[src/rtl/bcd_onehot_seq_decoder.sv]
// Multi-digit BCD to one-hot decoder. It decodes one digit per clock through a single 4-to-10 stage.
// The optional saturating invalid-digit counter is enabled by defining BCD_DEC_ERR_CNT_EN.
`timescale 1ns/1ps
module bcd_onehot_seq_decoder #(
    parameter int DIGITS      = 4,
    parameter bit ACTIVE_HIGH = 1'b1,
    parameter int ERR_CNT_W   = 8
) (
    input  logic                  clk,
    input  logic                  rst_n,
    input  logic                  in_valid,
    output logic                  in_ready,
    input  logic [4*DIGITS-1:0]   in_bcd,
    output logic                  out_valid,
    input  logic                  out_ready,
    output logic [10*DIGITS-1:0]  out_onehot,
    output logic [DIGITS-1:0]     out_err,
    output logic                  busy
`ifdef BCD_DEC_ERR_CNT_EN
    ,
    output logic [ERR_CNT_W-1:0]  err_cnt
`endif
);

    localparam int         IDX_W    = $clog2(DIGITS + 1);
    localparam logic [9:0] INACTIVE = ACTIVE_HIGH ? 10'h000 : 10'h3FF;

    typedef enum logic [1:0] {IDLE, DECODE, OUT} state_t;

    if (DIGITS < 1 || ERR_CNT_W < 1) begin : g_bad_param
        $error("bcd_onehot_seq_decoder: DIGITS and ERR_CNT_W must be >= 1");
    end

    function automatic logic [9:0] decode_digit(input logic [3:0] v);
        logic [9:0] hot;
        hot = '0;
        if (v <= 4'd9) hot[4'd9 - v] = 1'b1;
        return ACTIVE_HIGH ? hot : ~hot;
    endfunction

    state_t               state, state_nxt;
    logic [IDX_W-1:0]     idx;
    logic [4*DIGITS-1:0]  sreg;
    logic [9:0]           dig_hot;
    logic                 dig_bad;
    logic                 accept;

    always_comb begin
        dig_hot = decode_digit(sreg[3:0]);
        dig_bad = (sreg[3:0] > 4'd9);
    end

    assign accept = (state == IDLE) && in_valid;

    // State register
    always_ff @(posedge clk or negedge rst_n) begin
        if (!rst_n) state <= IDLE;
        else        state <= state_nxt;
    end

    // Next-state logic
    always_comb begin
        state_nxt = state;
        case (state)
            IDLE:    if (in_valid)                    state_nxt = DECODE;
            DECODE:  if (idx == IDX_W'(DIGITS - 1))   state_nxt = OUT;
            OUT:     if (out_ready)                   state_nxt = IDLE;
            default:                                  state_nxt = IDLE;
        endcase
    end

    // Output logic
    always_comb begin
        in_ready  = (state == IDLE);
        out_valid = (state == OUT);
        busy      = (state != IDLE);
    end

    // Digit shift register: data only, needs no reset
    always_ff @(posedge clk) begin
        if (accept)                sreg <= in_bcd;
        else if (state == DECODE)  sreg <= sreg >> 4;
    end

    always_ff @(posedge clk or negedge rst_n) begin
        if (!rst_n) begin
            idx        <= '0;
            out_onehot <= {DIGITS{INACTIVE}};
            out_err    <= '0;
        end else if (accept) begin
            idx        <= '0;
            out_onehot <= {DIGITS{INACTIVE}};
            out_err    <= '0;
        end else if (state == DECODE) begin
            idx <= idx + IDX_W'(1);
            for (int k = 0; k < DIGITS; k++) begin
                if (idx == IDX_W'(k)) begin
                    out_onehot[10*k +: 10] <= dig_hot;
                    out_err[k]             <= dig_bad;
                end
            end
        end
    end

`ifdef BCD_DEC_ERR_CNT_EN
    always_ff @(posedge clk or negedge rst_n) begin
        if (!rst_n)
            err_cnt <= '0;
        else if (state == DECODE && dig_bad && err_cnt != {ERR_CNT_W{1'b1}})
            err_cnt <= err_cnt + ERR_CNT_W'(1);
    end
`endif

endmodule
[config.mk]
export PLATFORM = asap7
export DESIGN_NAME = bcd_onehot_seq_decoder
export DESIGN_NICKNAME = d
export VERILOG_FILES = /design/src/rtl/bcd_onehot_seq_decoder.sv
export SDC_FILE = /design/constraint.sdc
export NUM_CORES = 1
export LEC_CHECK = 0
export BUFFER_PORTS_ARGS = -buffer_cell BUFx4_ASAP7_75t_R
export CAP_MARGIN = 20
export CORE_MARGIN = 0.75
export CORE_UTILIZATION = 40
export CORNER = WC
export CTS_BUF_LIST = BUFx8_ASAP7_75t_R BUFx16f_ASAP7_75t_R
export DETAILED_ROUTE_END_ITERATION = 7
export PLACE_DENSITY_LB_ADDON = 0.2
export SLEW_MARGIN = 20
export SYNTH_ARGS = -nofsm -noshare
export SYNTH_HDL_FRONTEND = slang
export SYNTH_SLANG_ARGS = --single-unit
[constraint.sdc]
# times in ps, capacitances in fF
create_clock -name clk -period 390 [get_ports clk]
set_input_delay 19.5 -clock clk [delete_from_list [all_inputs] [get_ports clk]]
set_output_delay 19.5 -clock clk [all_outputs]
set_load 2 [all_outputs]
==> results of run 1 <==
## what timing repair did
action                                 in CTS  in global routing
gates resized for setup                     0                  2
setup buffers                               0                  0
endpoints found under the hold margin      55                  0
hold buffers                                7                  0
setup endpoints to repair                   0                 12
## power groups by stage
stage	registers, mW	logic (mW)	clock network [mW]
6_report	0.317	0.491	0.132
5_1_grt	0.322	0.517	0.139
4_1_cts	0.318	0.493	0.134
3_5_place_dp	0.321	0.491	0
3_3_place_gp	0.321	0.487	0
2_1_floorplan	0.312	0.366	0
## cell type report
class | instances | area [um^2]
inverter | 68 | 2.99
timing repair buffer | 97 | 9.05
tap | 78 | 2.27
tie | 49 | 2.14
clock buffer | 11 | 1.92
multi-input combinational | 171 | 17.7
sequential | 65 | 23.2
fill | 609 | 53.0
clock inverter | 5 | 0.292
## sequential cells by signal, indices dropped and copies added, names as in the netlist
register	count
idx	3
sreg	16
out_err	4
out_onehot	40
state	2
## metal layers
metal | track usage | routed length (um) | share of wire | vias up
M6 | 0 | 0 | 0 | 0
M7 | 0 | 0 | 0 | -
M1 | - | - | - | 1320
M2 | 0.175 | 353 | 0.40 | 1803
M5 | 0.0233 | 29 | 0.033 | 0
M4 | 0.0265 | 76 | 0.087 | 41
M3 | 0.133 | 411 | 0.47 | 185
## synthesized netlist by cell type
cell	number	area [um^2]
OR4x1	4	0.408
DFFHQNx1	16	4.67
AO21x1	25	2.19
AND3x1	34	2.97
TIEHIx1	1	0.0437
AOI21x1	32	3.73
NAND2x1	9	0.787
AO32x1	12	1.40
OR3x1	2	0.175
OA21x2	3	0.306
OA211x2	15	1.75
BUFx6f	1	0.146
NAND2x2	2	0.292
BUFx3	5	0.437
BUFx4f	1	0.117
OR5x1	6	0.700
INVx1	67	2.93
OAI21x1	6	0.700
INVx2	1	0.0583
AND2x4	1	0.146
AND3x2	1	0.102
AO221x1	1	0.146
DFFASRHQNx1	49	18.6
AND2x2	5	0.437
AO31x2	1	0.233
BUFx2	18	1.31
OR2x2	3	0.262
AND4x1	4	0.408
NOR2x1	5	0.437
## worst reg2reg max path, stage by stage, from the launching register on
cell         delay, ps
DFFASRHQNx1         92
BUFx2               53
NOR2x1              31
AO32x1              86
NAND2x2             56
AOI21x1             27
## cell families (layout without fill, tap and decap cells)
kind of cell           after synthesis  count (layout)  synth area share
AO/OA/AOI/OAI                       95              95             0.228
buffers and inverters               93             181             0.109
flip-flops                          65              65             0.507
other                                1              49          0.000954
AND/OR/NAND/NOR                     76              76             0.155
## worst max path at each step
stage                                 to  slack [ps]  cells past startpoint
final                     out_onehot[30]          13                      5
after global routing      out_onehot[30]         0.7                      5
after CTS                 out_onehot[12]           8                      5
after detailed placement  out_onehot[12]          11                      5
after global placement    out_onehot[28]          18                      5
after floorplan           out_onehot[28]          20                      6
==> impl_metrics.env, run 1 <==
export IMPL_max_stage_delay_ps=92
export IMPL_worstPathMaxFanout=9
export IMPL_status="finished, violations left"
export IMPL_die_w_um=12.2
export IMPL_clkSinkCount=65
export IMPL_grtUsageTotal=0.0723
export IMPL_row_count=39
export IMPL_core_um2=113
export IMPL_timing_rr_start="state[0]"
export IMPL_place_hpwl_um=662
export IMPL_clock_skew_ps=3.42
export IMPL_seq_area_frac_synth=0.507
export IMPL_ant_nets=0
export IMPL_post_place_ws_ps=10.7
export IMPL_synth_area_per_cell_um2=0.139
export IMPL_drv_cap=0
export IMPL_path_cells="BUFx2 > NOR2x1 > AO32x1 > NAND2x2 > AOI21x1"
export IMPL_syn_area_um2=45.9
export IMPL_rsz0062_at_grt="false"
export IMPL_peakVddDrop_uv=7080
export IMPL_comb_power_share=0.523
export IMPL_crit_required_ps=431
export IMPL_cp_arrival_ps=418
export IMPL_port_buffers=66
export IMPL_antennaDiodeCount=0
export IMPL_p_int_mw=0.589
export IMPL_drc=0
export IMPL_regToRegSetupSlack_ps=13
export IMPL_crit_buf_inv=1
export IMPL_slew_viol_final=0
export IMPL_post_route_period_util=0.967
export IMPL_finalHoldViolCount=5
export IMPL_io_pins=67
export IMPL_crit_family="compound AO/OA/AOI/OAI gates"
export IMPL_setup_ws_ps=12.9
export IMPL_drtPass1Iterations=3
export IMPL_avgRoutedWirePerCell_um=1.60
export IMPL_cpMaxStageDelayCell="DFFASRHQNx1"
export IMPL_gp_congestion=0.554
export IMPL_ys_types=29
export IMPL_worst_pin_slew_ps=186
export IMPL_cts_htree_levels=3
export IMPL_yosysWarningCount=1
export IMPL_clock_root_buffer="BUFx8"
export IMPL_dieHeight_um=12.2
export IMPL_layout_commonest_cell="INVx1"
export IMPL_start_kind="flip-flop"
export IMPL_fmax_mhz=2650
export IMPL_clk_pin_slew_ps=21
export IMPL_cts_max_path_buffers=2
export IMPL_power_mw=0.940
export IMPL_vias_per_cell=6.16
export IMPL_switching_share=0.373
export IMPL_power_share_clock=0.141
export IMPL_yosys_register_bits=65
export IMPL_postLayoutCellArea_um2=59.6
export IMPL_final_net_count=481
export IMPL_clk_latency_ps=74
export IMPL_finalHoldWorstSlack_ps=-3.65
export IMPL_r2r_end="out_onehot[30]"
export IMPL_crit_path_start="state[0]"
export IMPL_grt_max_degree=50
export IMPL_syn2layout_area_growth_pct=30.0
export IMPL_finalNonFillerCells=544
export IMPL_cts_made_buffers=9
export IMPL_violations="negative hold slack"
export IMPL_wirelength_um=872
export IMPL_overflow=0
export IMPL_syn_instance_count=330
export IMPL_end_kind="flip-flop"
export IMPL_place_area_um2=56.8
export IMPL_p_seq_frac=0.337
export IMPL_grt_pass1_vias=3013
export IMPL_hold_path_class="primary input to asynchronous set/reset pin"
export IMPL_dp_cells=521
export IMPL_min_period_ps=377
export IMPL_final_cell_mix="INVx1 (69), BUFx4 (66), DFFASRHQNx1 (49), TIEHIx1 (49), AND3x1 (34)"
export IMPL_leakagePower_nw=614
export IMPL_utilization=0.530
export IMPL_dr_total_vias=3349
export IMPL_reg2reg_depth=5
export IMPL_grt_pass1_wl_um=1400
export IMPL_setup_viol=0
export IMPL_setup_tns_final_ps=0
export IMPL_initial_utilization=0.407
export IMPL_p_per_area_mw_per_mm2=15800
export IMPL_die_area_um2=149
export IMPL_crit_type="flip-flop to flip-flop"
export IMPL_switchingPower_mw=0.351
export IMPL_cts_tree="built"
export IMPL_dr_first_iter_drc_count=126
export IMPL_relSlewSlack=0.418
export IMPL_drive_above_1_share=0.311
Power figures use the tool's default switching activity.
==> inputs of run 2 (changes only) <==
--- a/config.mk
+++ b/config.mk
@@ -5,6 +5,7 @@
 export SDC_FILE = /design/constraint.sdc
 export NUM_CORES = 1
 export LEC_CHECK = 0
+export ABC_AREA = 1
 export BUFFER_PORTS_ARGS = -buffer_cell BUFx4_ASAP7_75t_R
 export CAP_MARGIN = 20
 export CORE_MARGIN = 0.75
@@ -13,6 +14,7 @@
 export CTS_BUF_LIST = BUFx8_ASAP7_75t_R BUFx16f_ASAP7_75t_R
 export DETAILED_ROUTE_END_ITERATION = 7
 export PLACE_DENSITY_LB_ADDON = 0.2
+export SETUP_SLACK_MARGIN = 30.0
 export SLEW_MARGIN = 20
 export SYNTH_ARGS = -nofsm -noshare
 export SYNTH_HDL_FRONTEND = slang
==> run 2 against run 1 <==
  * The run now ends clean
  * Cell area rose by 11%
  * Register-to-register slack gained 15 ps
  * Clock skew is 0.54 ps higher
  * Flip-flop and latch count stayed put
  * Worst hold slack better by 11 ps
  * Wire length rose by 4.2%
  * Global-route usage grew 0.23 points
  * Area after synthesis grew 7.4%
  * Critical endpoint is now out_onehot[16]
==> impl_metrics.env, run 2 <==
export IMPL_synth_area_per_cell_um2=0.138
export IMPL_dr_first_iter_drc_count=76
export IMPL_die_w_um=12.6
export IMPL_fmax_mhz=2760
export IMPL_regToRegSetupSlack_ps=28
export IMPL_clkSinkCount=65
export IMPL_min_period_ps=362
export IMPL_final_cell_mix="INVx1 (72), BUFx4 (66), OAI21x1 (53)"
export IMPL_ys_flop_type="DFFASRHQNx1"
export IMPL_row_count=40
export IMPL_clock_root_buffer="BUFx8"
export IMPL_clock_skew_ps=3.96
export IMPL_place_hpwl_um=677
export IMPL_drive_above_1_share=0.302
export IMPL_largest_register="out_onehot"
export IMPL_yosysTopAreaCell="DFFASRHQNx1"
export IMPL_clk_latency_ps=74
export IMPL_dr_total_vias=3356
export IMPL_slew_viol_final=0
export IMPL_syn2layout_area_growth_pct=33.9
export IMPL_grt_max_degree=50
export IMPL_avgRoutedWirePerCell_um=1.52
export IMPL_io_pins=67
export IMPL_yosys_register_bits=65
export IMPL_rsz0062_at_grt="true"
export IMPL_largest_register_ffs=40
export IMPL_syn_area_um2=49.3
export IMPL_dieHeight_um=12.6
export IMPL_synth_most_common_cell="INVx1"
export IMPL_cts_tree="built"
export IMPL_synthDominantCellAreaShare=0.377
export IMPL_n_fill_cell=678
export IMPL_antennaDiodeCount=0
export IMPL_final_net_count=535
export IMPL_async_flop_share=0.754
export IMPL_p_per_area_mw_per_mm2=14100
export IMPL_core_um2=120
export IMPL_ys_types=26
export IMPL_syn_instance_count=357
export IMPL_post_route_period_util=0.928
export IMPL_start_kind="flip-flop"
export IMPL_grt_pass1_vias=3367
export IMPL_relSlewSlack=0.447
export IMPL_dp_cells=554
export IMPL_ant_nets=0
export IMPL_power_mw=0.931
export IMPL_die_area_um2=159
export IMPL_layout_commonest_cell="INVx1"
export IMPL_top_regs="out_onehot (40), sreg (16), out_err (4)"
export IMPL_grt_pass1_wl_um=1550
export IMPL_grtUsageTotal=0.0746
export IMPL_crit_required_ps=431
export IMPL_setup_viol=0
export IMPL_gp_congestion=0.529
export IMPL_port_buffers=66
export IMPL_clk_pin_slew_ps=22
export IMPL_cts_max_path_buffers=2
export IMPL_seq_area_frac_synth=0.472
export IMPL_final_seq_area_um2=23.3
export IMPL_leakagePower_nw=738
export IMPL_vias_per_cell=5.59
export IMPL_utilization=0.552
export IMPL_status="complete, no violations"
export IMPL_finalHoldViolCount=0
export IMPL_drtPass1Iterations=4
export IMPL_cp_arrival_ps=403
export IMPL_peakVddDrop_uv=5140
export IMPL_initial_utilization=0.412
export IMPL_finalNonFillerCells=600
export IMPL_wirelength_um=909
export IMPL_cts_made_buffers=9
export IMPL_overflow=0
export IMPL_cts_htree_levels=3
export IMPL_worstPathMaxFanout=11
export IMPL_multiInputGateArea_um2=21.6
export IMPL_drc=0
export IMPL_drv_cap=0
export IMPL_hold_path_class="primary input to asynchronous set/reset pin"
export IMPL_end_kind="flip-flop"
export IMPL_yosysWarningCount=1
export IMPL_worst_pin_slew_ps=177
export IMPL_synth_common_cells="INVx1 (72), NAND2x1 (57), OAI21x1 (53)"
export IMPL_crit_type="flip-flop to flip-flop"
export IMPL_synth_area_leaders="DFFASRHQNx1 (38%), OAI21x1 (13%), NAND2x1 (10%), DFFHQNx1 (9.5%), NOR2x1 (8.2%)"
-- run 2: logic make-up (layout without fill, tap and decap cells) --
| family | after synthesis | count (layout) | synth area share |
|---|---|---|---|
| AO/OA/AOI/OAI | 80 | 80 | 0.195 |
| other | 1 | 49 | 0.000888 |
| AND/OR/NAND/NOR | 120 | 120 | 0.227 |
| flip-flops | 65 | 65 | 0.472 |
| buffers and inverters | 91 | 206 | 0.106 |
-- run 2: area by class of cell --
class                   count  share of cell area
flip-flops and latches     65               0.353
multi-input cells         200               0.328
repair buffers            115               0.170
inverters                  75              0.0517
well taps                  80              0.0354
tie cells                  49              0.0325
clock buffers               9              0.0239
clock inverters             7             0.00619
-- run 2: worst max-delay path, cell delays in order, from the launching register on --
cell	delay, ps
DFFASRHQNx1	92
BUFx2	44
NAND3x2	45
BUFx3	49
OAI21x1	26
BUFx6f	45
OAI21x1	23
-- run 2: routing by layer --
layer / share of wire / wire length, um / global-route usage / vias to the layer above
M7: 0 / 0 / 0 / -
M6: 0 / 0 / 0 / 0
M5: 0.035 / 32 / 0.0309 / 0
M4: 0.059 / 54 / 0.0202 / 42
M3: 0.49 / 441 / 0.143 / 134
M2: 0.42 / 381 / 0.173 / 1822
M1: - / - / - / 1358
-- run 2: power by group --
part / switching, mW / internal [mW] / total [mW] / leakage (nW)
Combinational: 0.303 / 0.228 / 0.532 / 554
Sequential: 0.0407 / 0.237 / 0.277 / 149
Clock: 0.0566 / 0.0651 / 0.122 / 34.7
-- run 2: repair_timing --
item | in CTS | in global routing
gates resized for setup | 7 | 9
pin swaps | 1 | 0
endpoints found under the setup margin | 61 | 51
hold endpoints to repair | 66 | 0
setup buffers | 6 | 5
cloned | 0 | 1
hold buffers | 18 | 0
-- run 2: path summary, 6_finish.rpt --
path                                   to       from  cells past startpoint
max                        out_onehot[16]   state[1]                      6
min                         out_onehot[1]      rst_n                      2
max reg2reg                out_onehot[16]   state[1]                      6
min reg2reg                       sreg[6]    sreg[6]                      1
max in group asynchronous          idx[0]      rst_n                      2
min in group clk                 state[1]  out_ready                      4
-- run 2: metrics by stage --
step	TNS [ps]	instance area [um^2]	worst slack (ps)	hold slack [ps]
5_1_grt	0	65.9	17.1	9.54
3_5_place_dp	-91.7	61.1	-9.68	68.8
6_report	0	65.9	28.0	7.49
3_3_place_gp	-22.8	61.1	-2.32	68.2
2_1_floorplan	0	51.9	16.6	-8.75
4_1_cts	0	65.2	26.2	9.10
==> inputs of run 3 (changes only) <==
--- a/config.mk
+++ b/config.mk
@@ -8,7 +8,7 @@
 export ABC_AREA = 1
 export BUFFER_PORTS_ARGS = -buffer_cell BUFx4_ASAP7_75t_R
 export CAP_MARGIN = 20
-export CORE_MARGIN = 0.75
+export CORE_MARGIN = 0.5
 export CORE_UTILIZATION = 40
 export CORNER = WC
 export CTS_BUF_LIST = BUFx8_ASAP7_75t_R BUFx16f_ASAP7_75t_R
==> constraint.sdc (replaced) <==
# times in ps, capacitances in fF
create_clock -name clk -period 318 [get_ports clk]
set_input_delay 15.9 -clock clk [delete_from_list [all_inputs] [get_ports clk]]
set_output_delay 15.9 -clock clk [all_outputs]
set_load 2 [all_outputs]
==> run 3 against run 2 <==
  * The run now ends with negative setup slack unresolved
  * First-iteration DRC count is 75% lower
  * Cell count is 7.2% higher
  * Fmax is 2.8% lower
  * Non-clock buffer count is 43 higher
  * Cell area is 10% higher
  * Clock power is 26% higher
  * Wire length is 5.2% higher
  * Critical path depth is 1 higher
  * Total power is 39% higher
  * Global-route usage is 1.1 points higher
  * Critical path type unchanged
  * Largest cell class unchanged
==> impl_metrics.env, run 3 (synthesis gave the netlist of run 2 again) <==
export IMPL_finalHoldWorstSlack_ps=2.69
export IMPL_rsz0062_at_grt="true"
export IMPL_port_buffers=66
export IMPL_leakagePower_nw=896
export IMPL_top_regs="out_onehot (40), sreg (16), out_err (4)"
export IMPL_cp_arrival_ps=415
export IMPL_crit_buf_inv=4
export IMPL_final_seq_area_um2=23.2
export IMPL_p_int_mw=0.752
export IMPL_peakVddDrop_uv=7280
export IMPL_comb_power_share=0.623
export IMPL_post_route_period_util=1.17
export IMPL_avgRoutedWirePerCell_um=1.49
export IMPL_min_period_ps=373
export IMPL_utilization=0.611
export IMPL_drtPass1Iterations=2
export IMPL_reg2reg_depth=7
export IMPL_grt_pass1_wl_um=1620
export IMPL_cts_tree="built"
export IMPL_final_net_count=578
export IMPL_vias_per_cell=5.56
export IMPL_final_cell_mix="INVx1 (68), BUFx4 (65), OAI21x1 (53)"
export IMPL_wl_m3_um=508
export IMPL_die_w_um=12.1
export IMPL_clk_latency_ps=75
export IMPL_drv_cap=0
export IMPL_r2r_end="out_onehot[18]"
export IMPL_p_seq_frac=0.258
export IMPL_grtUsageTotal=0.0853
export IMPL_p_per_area_mw_per_mm2=17800
export IMPL_worst_pin_slew_ps=174
export IMPL_place_hpwl_um=706
export IMPL_grt_max_degree=50
export IMPL_power_share_clock=0.119
export IMPL_io_pins=67
export IMPL_wirelength_um=956
export IMPL_grt_pass1_vias=3598
export IMPL_dr_first_iter_drc_count=19
export IMPL_crit_type="flip-flop to flip-flop"
export IMPL_crit_path_start="state[0]"
export IMPL_relSlewSlack=0.455
export IMPL_hold_path_class="primary input to asynchronous set/reset pin"
export IMPL_core_um2=119
export IMPL_dr_total_vias=3577
export IMPL_end_kind="flip-flop"
export IMPL_setup_viol=67
export IMPL_ant_nets=0
export IMPL_dieHeight_um=12.1
export IMPL_worstPathMaxFanout=6
export IMPL_slew_viol_final=0
export IMPL_row_count=40
export IMPL_antennaDiodeCount=0
export IMPL_switching_share=0.418
export IMPL_switchingPower_mw=0.540
export IMPL_layout_commonest_cell="INVx1"
export IMPL_path_cells="BUFx6f > BUFx6f > NAND3x2 > BUFx6f > OAI21x1 > BUFx6f > OAI21x1"
export IMPL_syn2layout_area_growth_pct=47.6
export IMPL_timing_rr_start="state[0]"
export IMPL_max_stage_delay_ps=94
export IMPL_cts_made_buffers=9
export IMPL_crit_required_ps=360
export IMPL_drive_above_1_share=0.393
export IMPL_n_fill_cell=601
export IMPL_clkSinkCount=65
export IMPL_cp_num_cells=7
export IMPL_gp_congestion=0.553
export IMPL_finalHoldViolCount=0
export IMPL_largest_register_ffs=40
export IMPL_crit_end="out_onehot[18]"
export IMPL_setup_ws_ps=-54.6
export IMPL_cpMaxStageDelayCell="DFFASRHQNx1"
export IMPL_largest_register="out_onehot"
export IMPL_overflow=0
export IMPL_violations="negative setup slack"
export IMPL_wl_m2_um=360
export IMPL_clock_skew_ps=4.22
export IMPL_power_mw=1.29
export IMPL_status="finished, violations left"
export IMPL_top_layer_used="M5"
export IMPL_crit_family="buffers and inverters"
export IMPL_multiInputGateArea_um2=22.5
export IMPL_initial_utilization=0.414
export IMPL_clock_root_buffer="BUFx8"
export IMPL_clk_pin_slew_ps=23
export IMPL_start_kind="flip-flop"
export IMPL_path_common_cell="BUFx6f"
export IMPL_drc=0
export IMPL_regToRegSetupSlack_ps=-55
export IMPL_fmax_mhz=2680
export IMPL_dr_wl_m4_um=59
export IMPL_cts_htree_levels=3
export IMPL_cts_max_path_buffers=2
export IMPL_die_area_um2=146
==> run 3: cell count changes in the layout (fill, tap and decap cells not counted), sizes merged <==
cell  delta
BUF     +43
==> run 3: worst reg2reg max path, stage delays in order (launching register included) <==
cell and delay [ps]:
DFFASRHQNx1 94, BUFx6f 36, BUFx6f 26, NAND3x2 38, BUFx6f 45, OAI21x1 33
BUFx6f 44, OAI21x1 23
==> run 3: routing by layer <==
layer | vias up | global-route usage
M7 | - | 0
M6 | 0 | 0
M5 | 0 | 0.0248
M4 | 40 | 0.0265
M3 | 146 | 0.180
M2 | 1947 | 0.184
M1 | 1444 | -
==> run 3: how the worst min path moves through the flow <==
| stage | from | to | slack [ps] | depth (start not counted) |
|---|---|---|---|---|
| after floorplan | rst_n | idx[0] | -12 | 0 |
| after global placement | in_bcd[9] | sreg[9] | 64 | 3 |
| after detailed placement | in_bcd[8] | sreg[8] | 65 | 3 |
| after CTS | out_ready | state[1] | 5 | 4 |
| after global routing | out_ready | state[1] | 4 | 4 |
| final | rst_n | out_onehot[5] | 3 | 2 |
==> run 3: cell type report <==
cell class                 count  share of cell area
clock buffer                   9              0.0217
tap                           80              0.0321
inverter                      75              0.0493
timing repair buffer         158               0.232
multi-input combinational    200               0.309
tie                           49              0.0295
sequential                    65               0.320
clock inverter                 7             0.00662
==> run 3: timing repair <==
item | in CTS | in global routing
cloned | 2 | 0
hold buffers | 18 | 0
gates resized for setup | 61 | 1
pin swaps | 33 | 7
endpoints found under the hold margin | 66 | 0
endpoints found under the setup margin | 68 | 68
setup buffers | 16 | 1
==> run 3: power by group through the flow <==
stage / clock network (mW) / registers [mW] / logic [mW]
5_1_grt: 0.162 / 0.338 / 0.844
3_5_place_dp: 0 / 0.340 / 0.704
3_3_place_gp: 0 / 0.338 / 0.699
2_1_floorplan: 0 / 0.326 / 0.496
4_1_cts: 0.155 / 0.334 / 0.806
6_report: 0.154 / 0.334 / 0.806
==> run 3: per-stage QoR <==
stage,area [um^2],TNS [ps],setup slack [ps],std cells
finish,72.7,-2743,-54.6,643
global route,72.7,-3344,-63.6,643
CTS,72.5,-2462,-50.2,642
detailed placement,65.2,-2038,-41.7,591
global placement,65.2,-1781,-37.8,591
floorplan,52.6,-1599,-54.5,405
